--- src/rtl/vgalcd_pkg.sv ---
// Shared types and helpers for the vgalcd pixel unpacker: pixel formats,
// FSM states, bits-per-pixel / pixels-per-word lookup and RGB888 expansion.
package vgalcd_pkg;

  typedef enum logic [2:0] {
    MODE_RGB332   = 3'd0,
    MODE_RGB444   = 3'd1,
    MODE_RGB555   = 3'd2,
    MODE_RGB565   = 3'd3,
    MODE_XRGB8888 = 3'd4
  } vgalcd_mode_e;

  typedef enum logic [2:0] {
    ST_IDLE      = 3'd0,
    ST_PREFILL   = 3'd1,
    ST_SYNC      = 3'd2,
    ST_ACTIVE    = 3'd3,
    ST_UNDERFLOW = 3'd4
  } vgalcd_unpack_state_e;

  typedef struct packed {
    logic [7:0] r;
    logic [7:0] g;
    logic [7:0] b;
  } vgalcd_rgb_t;

  // log2 of bits per pixel; reserved modes unpack as 32 bpp and render black
  function automatic int unsigned bpp_log2(input vgalcd_mode_e mode);
    case (mode)
      MODE_RGB332:                          return 32'd3;
      MODE_RGB444, MODE_RGB555, MODE_RGB565: return 32'd4;
      default:                              return 32'd5;
    endcase
  endfunction

  // Pixels per bus word for a given format
  function automatic int unsigned ppw(input vgalcd_mode_e mode, input int unsigned data_width);
    return data_width >> bpp_log2(mode);
  endfunction

  function automatic logic [7:0] exp2(input logic [1:0] v);
    return {4{v}};
  endfunction

  function automatic logic [7:0] exp3(input logic [2:0] v);
    return {v, v, v[2:1]};
  endfunction

  function automatic logic [7:0] exp4(input logic [3:0] v);
    return {v, v};
  endfunction

  function automatic logic [7:0] exp5(input logic [4:0] v);
    return {v, v[4:2]};
  endfunction

  function automatic logic [7:0] exp6(input logic [5:0] v);
    return {v, v[5:4]};
  endfunction

  // Expand one raw pixel (right-aligned) to RGB888 by MSB replication
  function automatic vgalcd_rgb_t expand_pixel(input vgalcd_mode_e mode, input logic [23:0] pix);
    vgalcd_rgb_t rgb;
    rgb = '0;
    case (mode)
      MODE_RGB332: begin
        rgb.r = exp3(pix[7:5]);
        rgb.g = exp3(pix[4:2]);
        rgb.b = exp2(pix[1:0]);
      end
      MODE_RGB444: begin
        rgb.r = exp4(pix[11:8]);
        rgb.g = exp4(pix[7:4]);
        rgb.b = exp4(pix[3:0]);
      end
      MODE_RGB555: begin
        rgb.r = exp5(pix[14:10]);
        rgb.g = exp5(pix[9:5]);
        rgb.b = exp5(pix[4:0]);
      end
      MODE_RGB565: begin
        rgb.r = exp5(pix[15:11]);
        rgb.g = exp6(pix[10:5]);
        rgb.b = exp5(pix[4:0]);
      end
      MODE_XRGB8888: begin
        rgb.r = pix[23:16];
        rgb.g = pix[15:8];
        rgb.b = pix[7:0];
      end
      default: rgb = '0;
    endcase
    return rgb;
  endfunction

endpackage

--- src/rtl/vgalcd_unpack_fifo.sv ---
// Synchronous word FIFO with flush and occupancy output. Head word is
// presented combinationally; push and pop in the same cycle at full both
// succeed because the slot being written is the one being read out.
module vgalcd_unpack_fifo #(
  parameter int unsigned DATA_WIDTH = 64,
  parameter int unsigned DEPTH      = 16
) (
  input  logic                       clk_i,
  input  logic                       rst_n_i,
  input  logic                       flush_i,
  input  logic                       push_i,
  input  logic                       pop_i,
  input  logic [DATA_WIDTH-1:0]      wdata_i,
  output logic [DATA_WIDTH-1:0]      head_c,
  output logic                       empty_c,
  output logic                       full_c,
  output logic [$clog2(DEPTH):0]     level_o
);

  localparam int unsigned AW    = $clog2(DEPTH);
  localparam int unsigned LVL_W = AW + 1;

  logic [DATA_WIDTH-1:0] mem [DEPTH];
  logic [AW-1:0]         wr_ptr;
  logic [AW-1:0]         rd_ptr;
  logic                  push_ok;
  logic                  pop_ok;

  // Status flags and qualified push/pop
  always_comb begin
    empty_c = (level_o == '0);
    full_c  = (level_o == LVL_W'(DEPTH));
    pop_ok  = pop_i && !flush_i && !empty_c;
    push_ok = push_i && !flush_i && (!full_c || pop_ok);
    head_c  = mem[rd_ptr];
  end

  // Storage array
  always_ff @(posedge clk_i or negedge rst_n_i) begin
    if (!rst_n_i) begin
      for (int unsigned i = 0; i < DEPTH; i++) mem[i] <= '0;
    end else if (push_ok) begin
      mem[wr_ptr] <= wdata_i;
    end
  end

  // Pointers and occupancy
  always_ff @(posedge clk_i or negedge rst_n_i) begin
    if (!rst_n_i) begin
      wr_ptr  <= '0;
      rd_ptr  <= '0;
      level_o <= '0;
    end else if (flush_i) begin
      wr_ptr  <= '0;
      rd_ptr  <= '0;
      level_o <= '0;
    end else begin
      if (push_ok) wr_ptr <= wr_ptr + AW'(1);
      if (pop_ok)  rd_ptr <= rd_ptr + AW'(1);
      case ({push_ok, pop_ok})
        2'b10:   level_o <= level_o + LVL_W'(1);
        2'b01:   level_o <= level_o - LVL_W'(1);
        default: level_o <= level_o;
      endcase
    end
  end

endmodule

--- src/rtl/vgalcd_pixel_unpack.sv ---
// vgalcd pixel-stream front end: buffers DMA words, unpacks 8/16/32-bpp
// pixels on each pixel-clock strobe and expands them to RGB888. Underflow
// drops the rest of the frame and resynchronises at the next frame end.
// Optional: define VGALCD_FILL_COLOR_EN to add fill_rgb_i, shown in place of
// black for active-area pixels while in SYNC or UNDERFLOW.
module vgalcd_pixel_unpack
  import vgalcd_pkg::*;
#(
  parameter int unsigned DATA_WIDTH  = 64,
  parameter int unsigned FIFO_DEPTH  = 16,
  parameter int unsigned PREFILL_LVL = 8
) (
  input  logic                          clk_i,
  input  logic                          rst_n_i,
  input  logic                          en_i,
  input  logic [2:0]                    mode_i,
  input  logic                          pclk_en_i,
  input  logic                          de_i,
  input  logic                          vend_i,
  input  logic                          pixel_valid_i,
  output logic                          pixel_ready_o,
  input  logic [DATA_WIDTH-1:0]         pixel_data_i,
`ifdef VGALCD_FILL_COLOR_EN
  input  logic [23:0]                   fill_rgb_i,
`endif
  output logic [7:0]                    r_o,
  output logic [7:0]                    g_o,
  output logic [7:0]                    b_o,
  output logic                          de_o,
  output logic [$clog2(FIFO_DEPTH):0]   level_o,
  output logic                          underflow_o,
  input  logic                          underflow_clr_i
);

  localparam int unsigned IDX_W = $clog2(DATA_WIDTH / 8);
  localparam int unsigned SH_W  = $clog2(DATA_WIDTH);
  localparam int unsigned LVL_W = $clog2(FIFO_DEPTH) + 1;

  vgalcd_unpack_state_e  state;
  vgalcd_mode_e          frame_mode;
  logic [DATA_WIDTH-1:0] cur_word;
  logic [IDX_W-1:0]      idx;

  logic [DATA_WIDTH-1:0] fifo_head;
  logic                  fifo_empty;
  logic                  fifo_full;

  logic                  strobe_c;
  logic                  last_pix_c;
  logic                  word_req_c;
  logic                  pop_c;
  logic                  push_c;
  logic                  flush_c;
  logic                  underflow_set_c;
  logic [SH_W-1:0]       shamt_c;
  logic [23:0]           pix_c;
  vgalcd_rgb_t           rgb_c;
  vgalcd_rgb_t           out_rgb_c;

  vgalcd_unpack_fifo #(
    .DATA_WIDTH (DATA_WIDTH),
    .DEPTH      (FIFO_DEPTH)
  ) u_fifo (
    .clk_i   (clk_i),
    .rst_n_i (rst_n_i),
    .flush_i (flush_c),
    .push_i  (push_c),
    .pop_i   (pop_c),
    .wdata_i (pixel_data_i),
    .head_c  (fifo_head),
    .empty_c (fifo_empty),
    .full_c  (fifo_full),
    .level_o (level_o)
  );

  // Word fetch, underflow detection and DMA handshake
  always_comb begin
    strobe_c   = (state == ST_ACTIVE) && pclk_en_i && de_i;
    last_pix_c = (idx == IDX_W'(ppw(frame_mode, DATA_WIDTH) - 32'd1));
    word_req_c = 1'b0;
    if (state == ST_SYNC && vend_i) word_req_c = 1'b1;
    if (state == ST_ACTIVE && (vend_i || (strobe_c && last_pix_c))) word_req_c = 1'b1;
    pop_c           = en_i && word_req_c && !fifo_empty;
    underflow_set_c = en_i && strobe_c && !vend_i && last_pix_c && fifo_empty;
    flush_c         = !en_i || (state == ST_UNDERFLOW);
    pixel_ready_o   = en_i && ((state == ST_UNDERFLOW) || !fifo_full || pop_c);
    push_c          = pixel_valid_i && pixel_ready_o && !flush_c;
  end

  // Current pixel extraction and the colour to present on the next strobe
  always_comb begin
    shamt_c   = SH_W'(32'(idx) << bpp_log2(frame_mode));
    pix_c     = 24'(cur_word >> shamt_c);
    rgb_c     = expand_pixel(frame_mode, pix_c);
    out_rgb_c = '0;
    if (de_i) begin
      if (state == ST_ACTIVE && en_i) begin
        out_rgb_c = rgb_c;
      end
`ifdef VGALCD_FILL_COLOR_EN
      else if (state == ST_UNDERFLOW || state == ST_SYNC) begin
        out_rgb_c = vgalcd_rgb_t'(fill_rgb_i);
      end
`endif
    end
  end

  // Control FSM, unpack state and registered outputs
  always_ff @(posedge clk_i or negedge rst_n_i) begin
    if (!rst_n_i) begin
      state       <= ST_IDLE;
      frame_mode  <= MODE_RGB332;
      cur_word    <= '0;
      idx         <= '0;
      r_o         <= '0;
      g_o         <= '0;
      b_o         <= '0;
      de_o        <= 1'b0;
      underflow_o <= 1'b0;
    end else begin
      if (pclk_en_i) begin
        r_o  <= out_rgb_c.r;
        g_o  <= out_rgb_c.g;
        b_o  <= out_rgb_c.b;
        de_o <= de_i;
      end

      if (underflow_set_c)      underflow_o <= 1'b1;
      else if (underflow_clr_i) underflow_o <= 1'b0;

      if (!en_i) begin
        state <= ST_IDLE;
        idx   <= '0;
      end else begin
        case (state)
          ST_IDLE: state <= ST_PREFILL;
          ST_PREFILL: begin
            if (level_o >= LVL_W'(PREFILL_LVL)) state <= ST_SYNC;
          end
          ST_SYNC: begin
            if (vend_i) begin
              cur_word   <= fifo_head;
              frame_mode <= vgalcd_mode_e'(mode_i);
              idx        <= '0;
              state      <= ST_ACTIVE;
            end
          end
          ST_ACTIVE: begin
            if (vend_i) begin
              idx        <= '0;
              frame_mode <= vgalcd_mode_e'(mode_i);
              if (fifo_empty) state <= ST_PREFILL;
              else            cur_word <= fifo_head;
            end else if (strobe_c) begin
              if (last_pix_c) begin
                idx <= '0;
                if (fifo_empty) state <= ST_UNDERFLOW;
                else            cur_word <= fifo_head;
              end else begin
                idx <= idx + IDX_W'(1);
              end
            end
          end
          ST_UNDERFLOW: begin
            if (vend_i) state <= ST_PREFILL;
          end
          default: state <= ST_IDLE;
        endcase
      end
    end
  end

endmodule

--- config.mk ---
export PLATFORM = ihp-sg13g2
export DESIGN_NAME = vgalcd_pixel_unpack
export DESIGN_NICKNAME = d
export VERILOG_FILES = /design/src/rtl/vgalcd_pkg.sv /design/src/rtl/vgalcd_unpack_fifo.sv /design/src/rtl/vgalcd_pixel_unpack.sv
export SDC_FILE = /design/constraint.sdc
export NUM_CORES = 2
export LEC_CHECK = 0
export BUFFER_PORTS_ARGS = -buffer_cell sg13g2_buf_2
export CORE_MARGIN = 22
export CORE_UTILIZATION = 35
export CTS_CLUSTER_SIZE = 8
export DETAILED_ROUTE_END_ITERATION = 8
export SLEW_MARGIN = 20
export SYNTH_ARGS = -nofsm -noshare
export SYNTH_HDL_FRONTEND = slang
export SYNTH_SLANG_ARGS = --single-unit
--- constraint.sdc ---
create_clock -name clk_i -period 2.16 [get_ports clk_i]
set_clock_uncertainty 0.05 [all_clocks]
set_input_delay 0.432 -clock clk_i [delete_from_list [all_inputs] [get_ports clk_i]]
set_output_delay 0.432 -clock clk_i [all_outputs]
set_load 0.02 [all_outputs]
--- ihp-sg13g2_excerpts/config.mk ---
# From ihp-sg13g2/config.mk (excerpt)
# A value set with ?= is a default, which the design's own settings replace.
export DONT_USE_CELLS += \
sg13g2_lgcp_1 \
sg13g2_sighold \
sg13g2_slgcp_1 \
sg13g2_dfrbp_2
export IO_PLACER_V ?= Metal2
export IO_PLACER_H ?= Metal3
export MIN_ROUTING_LAYER    ?= Metal2
export MAX_ROUTING_LAYER    ?= Metal5
--- ihp-sg13g2_excerpts/tech.lef ---
# From ihp-sg13g2/lef/sg13g2_tech.lef (excerpt)
LAYER Metal1
  TYPE ROUTING ;
  DIRECTION HORIZONTAL ;
  PITCH 0.42 ;
  WIDTH 0.16 ;
END Metal1
LAYER Metal2
  TYPE ROUTING ;
  DIRECTION VERTICAL ;
  PITCH 0.48 ;
  WIDTH 0.20 ;
END Metal2
LAYER Metal3
  TYPE ROUTING ;
  DIRECTION HORIZONTAL ;
  PITCH 0.42 ;
  WIDTH 0.20 ;
END Metal3
LAYER Metal4
  TYPE ROUTING ;
  DIRECTION VERTICAL ;
  PITCH 0.48 ;
  WIDTH 0.20 ;
END Metal4
LAYER Metal5
  TYPE ROUTING ;
  DIRECTION HORIZONTAL ;
  PITCH 0.42 ;
  WIDTH 0.20 ;
END Metal5
# From ihp-sg13g2/lef/sg13g2_stdcell.lef (excerpt)
SITE CoreSite
  CLASS CORE ;
  SIZE 0.48 BY 3.78 ;
END CoreSite
--- ihp-sg13g2_excerpts/setRC.tcl ---
# From ihp-sg13g2/setRC.tcl (excerpt)
# kohm/um and pF/um, for estimates until the routed wires are extracted.
set_layer_rc -layer Metal2 -resistance 2.53519E-03 -capacitance 1.69121E-04
set_layer_rc -layer Metal3 -resistance 1.54329E-03 -capacitance 1.82832E-04
set_layer_rc -layer Metal4 -resistance 6.31424E-04 -capacitance 1.66454E-04
set_layer_rc -layer Metal5 -resistance 6.84051E-04 -capacitance 8.57431E-05
set_wire_rc -signal -resistance 2.07259E-03 -capacitance 1.73072E-04
set_wire_rc -clock -resistance 2.48603E-03 -capacitance 1.44812E-04
--- ihp-sg13g2_excerpts/cells.lib ---
/* Parts of the Liberty data used for synthesis and timing (excerpt, values as in the source).
   Cells: for some kinds of gate, the type with the most total area after synthesis. It also covers
   part of the worst setup path after synthesis. Some of that path's arcs have their delay table, in
   full. Of an arc's conditions, only those that set its delay on the path are kept. Other cells,
   attributes and tables are omitted. */
/* ihp-sg13g2/lib/sg13g2_stdcell_typ_1p20V_25C.lib */
library (sg13g2_stdcell_typ_1p20V_25C) {
  delay_model : table_lookup;
  capacitive_load_unit (1,pf);
  leakage_power_unit : "1pW";
  time_unit : "1ns";
  voltage_unit : "1V";
  input_threshold_pct_fall : 50;
  input_threshold_pct_rise : 50;
  nom_temperature : 25;
  nom_voltage : 1.2;
  output_threshold_pct_fall : 50;
  output_threshold_pct_rise : 50;
  slew_lower_threshold_pct_fall : 20;
  slew_lower_threshold_pct_rise : 20;
  slew_upper_threshold_pct_fall : 80;
  slew_upper_threshold_pct_rise : 80;
  operating_conditions (sg13g2_stdcell_typ_1p20V_25C) {
    process : 1;
    temperature : 25;
    voltage : 1.2;
  }
  lu_table_template (TIMING_DELAY_7x7ds1) {
    variable_1 : input_net_transition;
    variable_2 : total_output_net_capacitance;
  }
  cell (sg13g2_a21o_1) {
    area : 12.7008;
    pin (X) {
      direction : "output";
      function : "((A1*A2)+B1)";
      timing () {
        related_pin : "A1";
        timing_sense : positive_unate;
        timing_type : combinational;
        when : "!B1";
        cell_fall (TIMING_DELAY_7x7ds1) {
          index_1 ("0.0186, 0.0966, 0.174, 0.3294, 0.6408, 1.263, 2.5074");
          index_2 ("0.001, 0.0234, 0.039, 0.0648, 0.108, 0.18, 0.3");
          values ( \
            "0.0920313, 0.15567, 0.191379, 0.249237, 0.345431, 0.50541, 0.771917", \
            "0.121914, 0.18623, 0.222115, 0.27992, 0.376049, 0.536137, 0.802504", \
            "0.142003, 0.208081, 0.244239, 0.302252, 0.39852, 0.558587, 0.824769", \
            "0.171254, 0.24099, 0.277612, 0.336056, 0.432499, 0.592608, 0.85904", \
            "0.209216, 0.28636, 0.324124, 0.382978, 0.479533, 0.63979, 0.906487", \
            "0.254496, 0.345753, 0.386177, 0.447115, 0.543385, 0.703412, 0.970003", \
            "0.310362, 0.422948, 0.468375, 0.53322, 0.633791, 0.795325, 1.06228" \
          );
        }
      }
    }
    pin (A1) {
      direction : "input";
      capacitance : 0.00271758;
      rise_capacitance : 0.00270998;
      fall_capacitance : 0.00272519;
    }
    pin (A2) {
      direction : "input";
      capacitance : 0.00280734;
      rise_capacitance : 0.00285139;
      fall_capacitance : 0.00276328;
    }
    pin (B1) {
      direction : "input";
      capacitance : 0.00263163;
      rise_capacitance : 0.00269596;
      fall_capacitance : 0.00256731;
    }
  }
  cell (sg13g2_buf_1) {
    area : 7.2576;
    cell_leakage_power : 110.317;
    pin (X) {
      direction : "output";
      function : "A";
    }
    pin (A) {
      direction : "input";
      capacitance : 0.00226339;
      rise_capacitance : 0.00229273;
      fall_capacitance : 0.00223405;
    }
  }
  cell (sg13g2_buf_2) {
    area : 9.072;
    pin (X) {
      direction : "output";
      function : "A";
      timing () {
        related_pin : "A";
        timing_sense : positive_unate;
        timing_type : combinational;
        cell_rise (TIMING_DELAY_7x7ds1) {
          index_1 ("0.0186, 0.0966, 0.174, 0.3294, 0.6408, 1.263, 2.5074");
          index_2 ("0.001, 0.0468, 0.078, 0.1296, 0.216, 0.36, 0.6");
          values ( \
            "0.0560683, 0.126202, 0.169967, 0.241918, 0.362315, 0.562233, 0.895548", \
            "0.0935084, 0.164723, 0.20844, 0.280341, 0.400506, 0.601202, 0.934418", \
            "0.117733, 0.190429, 0.234213, 0.306203, 0.42641, 0.626761, 0.960431", \
            "0.152792, 0.229717, 0.272788, 0.344359, 0.46425, 0.664215, 0.997503", \
            "0.200937, 0.287749, 0.330368, 0.401223, 0.520785, 0.719891, 1.05289", \
            "0.26609, 0.368462, 0.411913, 0.48229, 0.601108, 0.800279, 1.13212", \
            "0.354724, 0.48041, 0.528316, 0.600564, 0.719995, 0.917843, 1.24889" \
          );
        }
      }
    }
    pin (A) {
      direction : "input";
      capacitance : 0.00261926;
      rise_capacitance : 0.002663;
      fall_capacitance : 0.00257552;
    }
  }
  cell (sg13g2_dfrbpq_1) {
    area : 48.9888;
    cell_leakage_power : 510.516;
    pin (Q) {
      direction : "output";
      function : "IQ";
    }
    pin (CLK) {
      direction : "input";
      capacitance : 0.00276968;
      rise_capacitance : 0.00296935;
      fall_capacitance : 0.00253673;
    }
    pin (D) {
      direction : "input";
      capacitance : 0.00141962;
      rise_capacitance : 0.00140953;
      fall_capacitance : 0.00142972;
    }
    pin (RESET_B) {
      direction : "input";
      capacitance : 0.00508666;
      rise_capacitance : 0.00509659;
      fall_capacitance : 0.00507838;
    }
    ff (IQ,IQN) {
      clear : "RESET_B'";
      clocked_on : "CLK";
      next_state : "D";
    }
  }
  cell (sg13g2_mux2_1) {
    area : 18.144;
    cell_leakage_power : 246.339;
    pin (X) {
      direction : "output";
      function : "(!S*A0)+(S*A1)";
    }
    pin (A0) {
      direction : "input";
      capacitance : 0.00278055;
      rise_capacitance : 0.00282301;
      fall_capacitance : 0.00273808;
    }
    pin (A1) {
      direction : "input";
      capacitance : 0.00288461;
      rise_capacitance : 0.0029269;
      fall_capacitance : 0.00284232;
    }
    pin (S) {
      direction : "input";
      capacitance : 0.00505031;
      rise_capacitance : 0.00509659;
      fall_capacitance : 0.00500403;
    }
  }
  cell (sg13g2_nand2_1) {
    area : 7.2576;
    cell_leakage_power : 81.2456;
    pin (Y) {
      direction : "output";
      function : "!(A*B)";
    }
    pin (A) {
      direction : "input";
      capacitance : 0.00288593;
      rise_capacitance : 0.00292764;
      fall_capacitance : 0.00284422;
    }
    pin (B) {
      direction : "input";
      capacitance : 0.00297812;
      rise_capacitance : 0.00309603;
      fall_capacitance : 0.0028602;
    }
  }
  cell (sg13g2_o21ai_1) {
    area : 9.072;
    cell_leakage_power : 126.64;
    pin (Y) {
      direction : "output";
      function : "!((A1+A2)*B1)";
    }
    pin (A1) {
      direction : "input";
      capacitance : 0.00337155;
      rise_capacitance : 0.00346418;
      fall_capacitance : 0.00327892;
    }
    pin (A2) {
      direction : "input";
      capacitance : 0.0033406;
      rise_capacitance : 0.00352754;
      fall_capacitance : 0.00315366;
    }
    pin (B1) {
      direction : "input";
      capacitance : 0.00320963;
      rise_capacitance : 0.00329962;
      fall_capacitance : 0.00311964;
    }
  }
}
Use of the excerpt's cells after synthesis
{"cell_type": "dfrbpq_1", "count": 1136, "area_um2": 55651.3}
{"cell_type": "mux2_1", "count": 1157, "area_um2": 20992.6}
{"cell_type": "buf_1", "count": 259, "area_um2": 1879.7}
{"cell_type": "o21ai_1", "count": 72, "area_um2": 653.2}
{"cell_type": "nand2_1", "count": 68, "area_um2": 493.5}
{"cell_type": "buf_2", "count": 50, "area_um2": 453.6}
{"cell_type": "a21o_1", "count": 19, "area_um2": 241.3}
{"cell_type": "types not in the excerpt (30)", "count": 789, "area_um2": 18592.3}
{"cell_type": "all cells", "count": 3550, "area_um2": 98957.5}

Worst setup path after synthesis, arc by arc
OpenSTA, ideal clock, no wires.
{"block": "synth_path_start", "path_type": "input-to-reg", "input_arrival_ns": 0.4320}
{"cell_type": "buf_4", "pins": "A to X", "edge_in_out": "rise to rise", "input_transition_ns": 0.0000, "load_cap_pF": 0.0259, "arc_delay_ns": 0.0812, "t_out_ns": 0.5132}
{"cell_type": "nand3b_1", "pins": "B to Y", "edge_in_out": "rise to fall", "input_transition_ns": 0.0422, "load_cap_pF": 0.0026, "arc_delay_ns": 0.0735, "t_out_ns": 0.5867}
{"cell_type": "buf_2", "pins": "A to X", "edge_in_out": "fall to fall", "input_transition_ns": 0.0516, "load_cap_pF": 0.0191, "arc_delay_ns": 0.1009, "t_out_ns": 0.6876}
{"cell_type": "or2_1", "pins": "B to X", "edge_in_out": "fall to fall", "input_transition_ns": 0.0427, "load_cap_pF": 0.0026, "arc_delay_ns": 0.1005, "t_out_ns": 0.7880}
{"cell_type": "buf_2", "pins": "A to X", "edge_in_out": "fall to fall", "input_transition_ns": 0.0272, "load_cap_pF": 0.0112, "arc_delay_ns": 0.0788, "t_out_ns": 0.8668}
{"cell_type": "a21o_1", "pins": "A1 to X", "edge_in_out": "fall to fall", "input_transition_ns": 0.0308, "load_cap_pF": 0.0031, "arc_delay_ns": 0.1027, "t_out_ns": 0.9696}
{"cell_type": "o21ai_1", "pins": "B1 to Y", "edge_in_out": "fall to rise", "input_transition_ns": 0.0282, "load_cap_pF": 0.0027, "arc_delay_ns": 0.0351, "t_out_ns": 1.0046}
{"cell_type": "buf_2", "pins": "A to X", "edge_in_out": "rise to rise", "input_transition_ns": 0.0682, "load_cap_pF": 0.0150, "arc_delay_ns": 0.1016, "t_out_ns": 1.1062}
{"cell_type": "and4_1", "pins": "D to X", "edge_in_out": "rise to rise", "input_transition_ns": 0.0440, "load_cap_pF": 0.0039, "arc_delay_ns": 0.1594, "t_out_ns": 1.2656}
{"cell_type": "buf_4", "pins": "A to X", "edge_in_out": "rise to rise", "input_transition_ns": 0.0438, "load_cap_pF": 0.0181, "arc_delay_ns": 0.0984, "t_out_ns": 1.3639}
{"cell_type": "nand3b_1", "pins": "C to Y", "edge_in_out": "rise to fall", "input_transition_ns": 0.0363, "load_cap_pF": 0.0036, "arc_delay_ns": 0.0815, "t_out_ns": 1.4454}
{"cell_type": "buf_4", "pins": "A to X", "edge_in_out": "fall to fall", "input_transition_ns": 0.0614, "load_cap_pF": 0.0203, "arc_delay_ns": 0.0965, "t_out_ns": 1.5419}
{"cell_type": "buf_16", "pins": "A to X", "edge_in_out": "fall to fall", "input_transition_ns": 0.0318, "load_cap_pF": 0.1038, "arc_delay_ns": 0.0877, "t_out_ns": 1.6297}
{"cell_type": "buf_16", "pins": "A to X", "edge_in_out": "fall to fall", "input_transition_ns": 0.0355, "load_cap_pF": 0.0500, "arc_delay_ns": 0.0799, "t_out_ns": 1.7096}
{"cell_type": "mux2_1", "pins": "S to X", "edge_in_out": "fall to rise", "input_transition_ns": 0.0258, "load_cap_pF": 0.0014, "arc_delay_ns": 0.1199, "t_out_ns": 1.8295}
{"block": "synth_capture", "t_arrival_ns": 1.8295, "required_ns": 1.9922, "setup_slack_ns": 0.1627}

==> results.sh <==
export IMPL_seqPwrFrac_pct=54.6
export IMPL_timing_fmax_ghz=0.461
export IMPL_p_leak_nw=11300
export IMPL_finalSetupTns_ns=-0.0240
export IMPL_num_io_pins=107
export IMPL_syn_to_final_growth_pct=19.1
export IMPL_critPathMaxFanout=8
export IMPL_worst_pin_slew_ns=0.580
export IMPL_synth_commonest_cells="1157 x mux2_1, 1136 x dfrbpq_1, 322 x mux4_1"
export IMPL_timing_reg2reg_setup_slack_ns=-0.008
export IMPL_synth_compound_area_share_pct=1.90
export IMPL_synth_area_leader_cell="dfrbpq_1"
export IMPL_status="finished with violations"
export IMPL_clkSinkCount=1136
export IMPL_clk_pin_slew_ns=0.03
export IMPL_synth_top_cell_area_share_pct=56.2
export IMPL_ys_top_cells_by_area="dfrbpq_1 56%, mux2_1 21%, mux4_1 12%"
export IMPL_power_internal_mw=48.0
export IMPL_yosysSeqAreaShare_pct=56.2
export IMPL_min_path_cells=2
export IMPL_yosys_warnings=1
export IMPL_switchingPower_mw=10.5
export IMPL_dieHeight_um=576
export IMPL_vias=32000
export IMPL_fin_ws_ns=-0.00831
export IMPL_wl_per_cell_um=46.6
export IMPL_maxCapViolations=0
export IMPL_slew_viol_final=0
export IMPL_power_frac_comb_pct=10.5
export IMPL_hold_viol=0
export IMPL_synth_cell_types=37
export IMPL_ff2ff_path_depth=13
export IMPL_cts_root_buf="buf_16"
export IMPL_dp_hpwl_mm=150
export IMPL_crit_arrival_ns=2.42
export IMPL_worst_hold_path_endpoint="u_fifo.mem[986]$_DFFE_PN0P_"
export IMPL_peakVddDrop_mv=7.71
export IMPL_hp_class="input port to flop"
export IMPL_track_usage_pct=7.71
export IMPL_synth_seq_cells=1136
export IMPL_hp_start="pixel_data_i[26]"
export IMPL_crit_top_cell="buf_8"
export IMPL_crit_slowest_cell="o21ai_1"
export IMPL_ys_flop_type="dfrbpq_1"
export IMPL_required_ns=2.42
export IMPL_overflow=0
export IMPL_worstSetupStartpoint="state[2]$_DFFE_PN0P_"
export IMPL_violations="fanout limit, setup timing"
export IMPL_worstSetupPathType="flop to flop"
export IMPL_synth_mux_area_share_pct=33.6
export IMPL_design_area_um2=118000
export IMPL_drt_iter0_markers=1393
export IMPL_drtPass1Iterations=5
export IMPL_synthesis_area_um2=99000
export IMPL_initial_utilization_pct=35.2
export IMPL_worstReg2RegStart="state[2]$_DFFE_PN0P_"
export IMPL_yosys_area_share_simple_pct=2.59
export IMPL_period_share_pct=100
export IMPL_fp_dieW_um=576
export IMPL_drv_fanout=1
export IMPL_syn_inst=3550
export IMPL_die_area_um2=331000
export IMPL_finalWirelength_mm=202
export IMPL_power_density_nw_per_um2=497
export IMPL_taps=0
export IMPL_gp_congestion=0.493
export IMPL_n_fill_cell=15500
export IMPL_synth_area_per_cell_um2=27.9
export IMPL_synth_nets=3625
export IMPL_cts_inserted_buffers=191
export IMPL_p_sw_share_pct=18.0
export IMPL_synth_xor_area_share_pct=0.132
export IMPL_ant_nets=0
export IMPL_cp_start_kind="flop"
export IMPL_drive_above_1_share_pct=17.3
export IMPL_relSlewSlack_pct=76.9
export IMPL_vias_per_cell=7.39
export IMPL_drc=0
export IMPL_clkPwrFrac_pct=34.9
export IMPL_row_count=140
export IMPL_setup_viol=8
export IMPL_grt_start_max_net_pins=17
export IMPL_antenna_found_initial=1
export IMPL_clock_latency_ns=0.43
export IMPL_cts_htree_levels=5
export IMPL_nets=4392
export IMPL_dpl_instance_area_um2=105000
export IMPL_dp_slack_ns=-0.325
export IMPL_synth_comb_area_leader="multiplexers"
export IMPL_cts_tree="built"
export IMPL_grt_pass1_wl_mm=293
export IMPL_r2r_end="u_fifo.mem[351]$_DFFE_PN0P_"
export IMPL_n_antenna_cell=0
export IMPL_path_buf_inv=6
export IMPL_io_buffers=106
export IMPL_clk_path_buf_depth=4
export IMPL_grt_pass1_vias=35300
export IMPL_period_minus_slack_ns=2.17
export IMPL_yosys_cell_count_top_type="mux2_1"
export IMPL_final_util_pct=41.9
export IMPL_critPathMaxStageDelay_ns=0.29
export IMPL_crit_chain="nand3b_1 > nor2_2 > nand2b_1 > o21ai_1 > buf_2 > buf_8 > and4_1 > nand3b_1 > buf_8 > buf_8 > buf_16 > buf_16 > mux2_1"
export IMPL_critical_path_top_delay_family="simple AND/OR/NAND/NOR gates"
export IMPL_p_total_mw=58.5
export IMPL_grt_setup_unrepaired="yes"
export IMPL_cp_end_kind="flop"
export IMPL_fp_coreArea_um2=281000
logic make-up after synthesis:
kind of cell              Yosys count
muxes                            1479
xor gates and xnor gates            9
AOI/OAI and AO/OA                 181
buffers and inverters             466
DFF                              1136
and+or+nand+nor                   279
power groups by stage:
stage	Sequential (mW)	Clock, mW	Combinational (mW)
CTS	31.9	20.5	6.06
finish	31.9	20.4	6.16
detailed placement	32.2	0	5.98
global placement	32.1	0	5.93
floorplan	31.6	0	4.30
global route	32.1	21.3	6.57
registers in the layout, indices dropped and copies added (netlist names):
name	cells
u_fifo.mem	1024
cur_word	64
b_o	8
g_o	8
r_o	8
u_fifo.level_o	5
u_fifo.rd_ptr	4
u_fifo.wr_ptr	4
frame_mode	3
idx	3
state	3
de_o	1
underflow_o	1
worst max-delay path by stage:
stage	depth (start not counted)	slack (ns)	endpoint
after floorplan	15	0.16	u_fifo.mem[350]$_DFFE_PN0P_
after global placement	12	-0.34	u_fifo.mem[381]$_DFFE_PN0P_
after detailed placement	12	-0.32	u_fifo.mem[349]$_DFFE_PN0P_
after CTS	12	-0.01	u_fifo.mem[395]$_DFFE_PN0P_
after global routing	12	-0.16	u_fifo.mem[193]$_DFFE_PN0P_
final	13	-0.008	u_fifo.mem[351]$_DFFE_PN0P_
placed cells by master (no fill, tap or decap), drive strengths merged, types with 6 or more instances in the layout:
cell type,instances
nor2b,16
nor4,9
nand4,15
mux4,322
and4,11
nand2,70
a22oi,44
nand2b,23
nor3,10
inv,34
and2,13
o21ai,72
mux2,1157
xor2,6
buf,1210
nand3b,6
a21oi,31
and3,7
nor2,49
or2,7
a221oi,15
nand3,37
dfrbpq,1136
a21o,19
through the flow:
step,std cells,hold WS [ns]
final,4329,0.157
after CTS,4253,0.00641
after global routing,4329,0.00235
after detailed placement,4020,0.236
after floorplan,3550,0.212
after global placement,4020,0.231
what timing repair did:
item | CTS | global route
pin swaps | 10 | 16
hold buffers | 1 | 0
setup buffers | 27 | 79
endpoints found under the setup margin | 945 | 966
resized for setup | 29 | 196
endpoints found under the hold margin | 1 | 0
cell type report:
class / instances / area [um2] / share of cell area (%)
sequential: 1136 / 55700 / 47.2
clock buffer: 205 / 9300 / 7.89
multi-input combinational: 1948 / 37900 / 32.1
timing repair buffer: 1006 / 14900 / 12.6
inverter: 34 / 185 / 0.157
per-layer routing:
metal   routed length, um  vias to the layer above  GRT usage (%)
Metal2             101000                    15600           17.5
Metal4               3120                       17         0.0486
Metal1                  -                    15900              -
Metal5                103                        -              0
Metal3              97100                      470           13.6
worst reg2reg max path, stage delays in order, from the launching register on:
cell and delay, ns:
dfrbpq_2 0.21, nand3b_1 0.18, nor2_2 0.10, nand2b_1 0.11, o21ai_1 0.29, buf_2 0.18
buf_8 0.08, and4_1 0.18, nand3b_1 0.15, buf_8 0.13, buf_8 0.08, buf_16 0.08
buf_16 0.08, mux2_1 0.13
No activity file was read; power rests on OpenSTA's default activity.
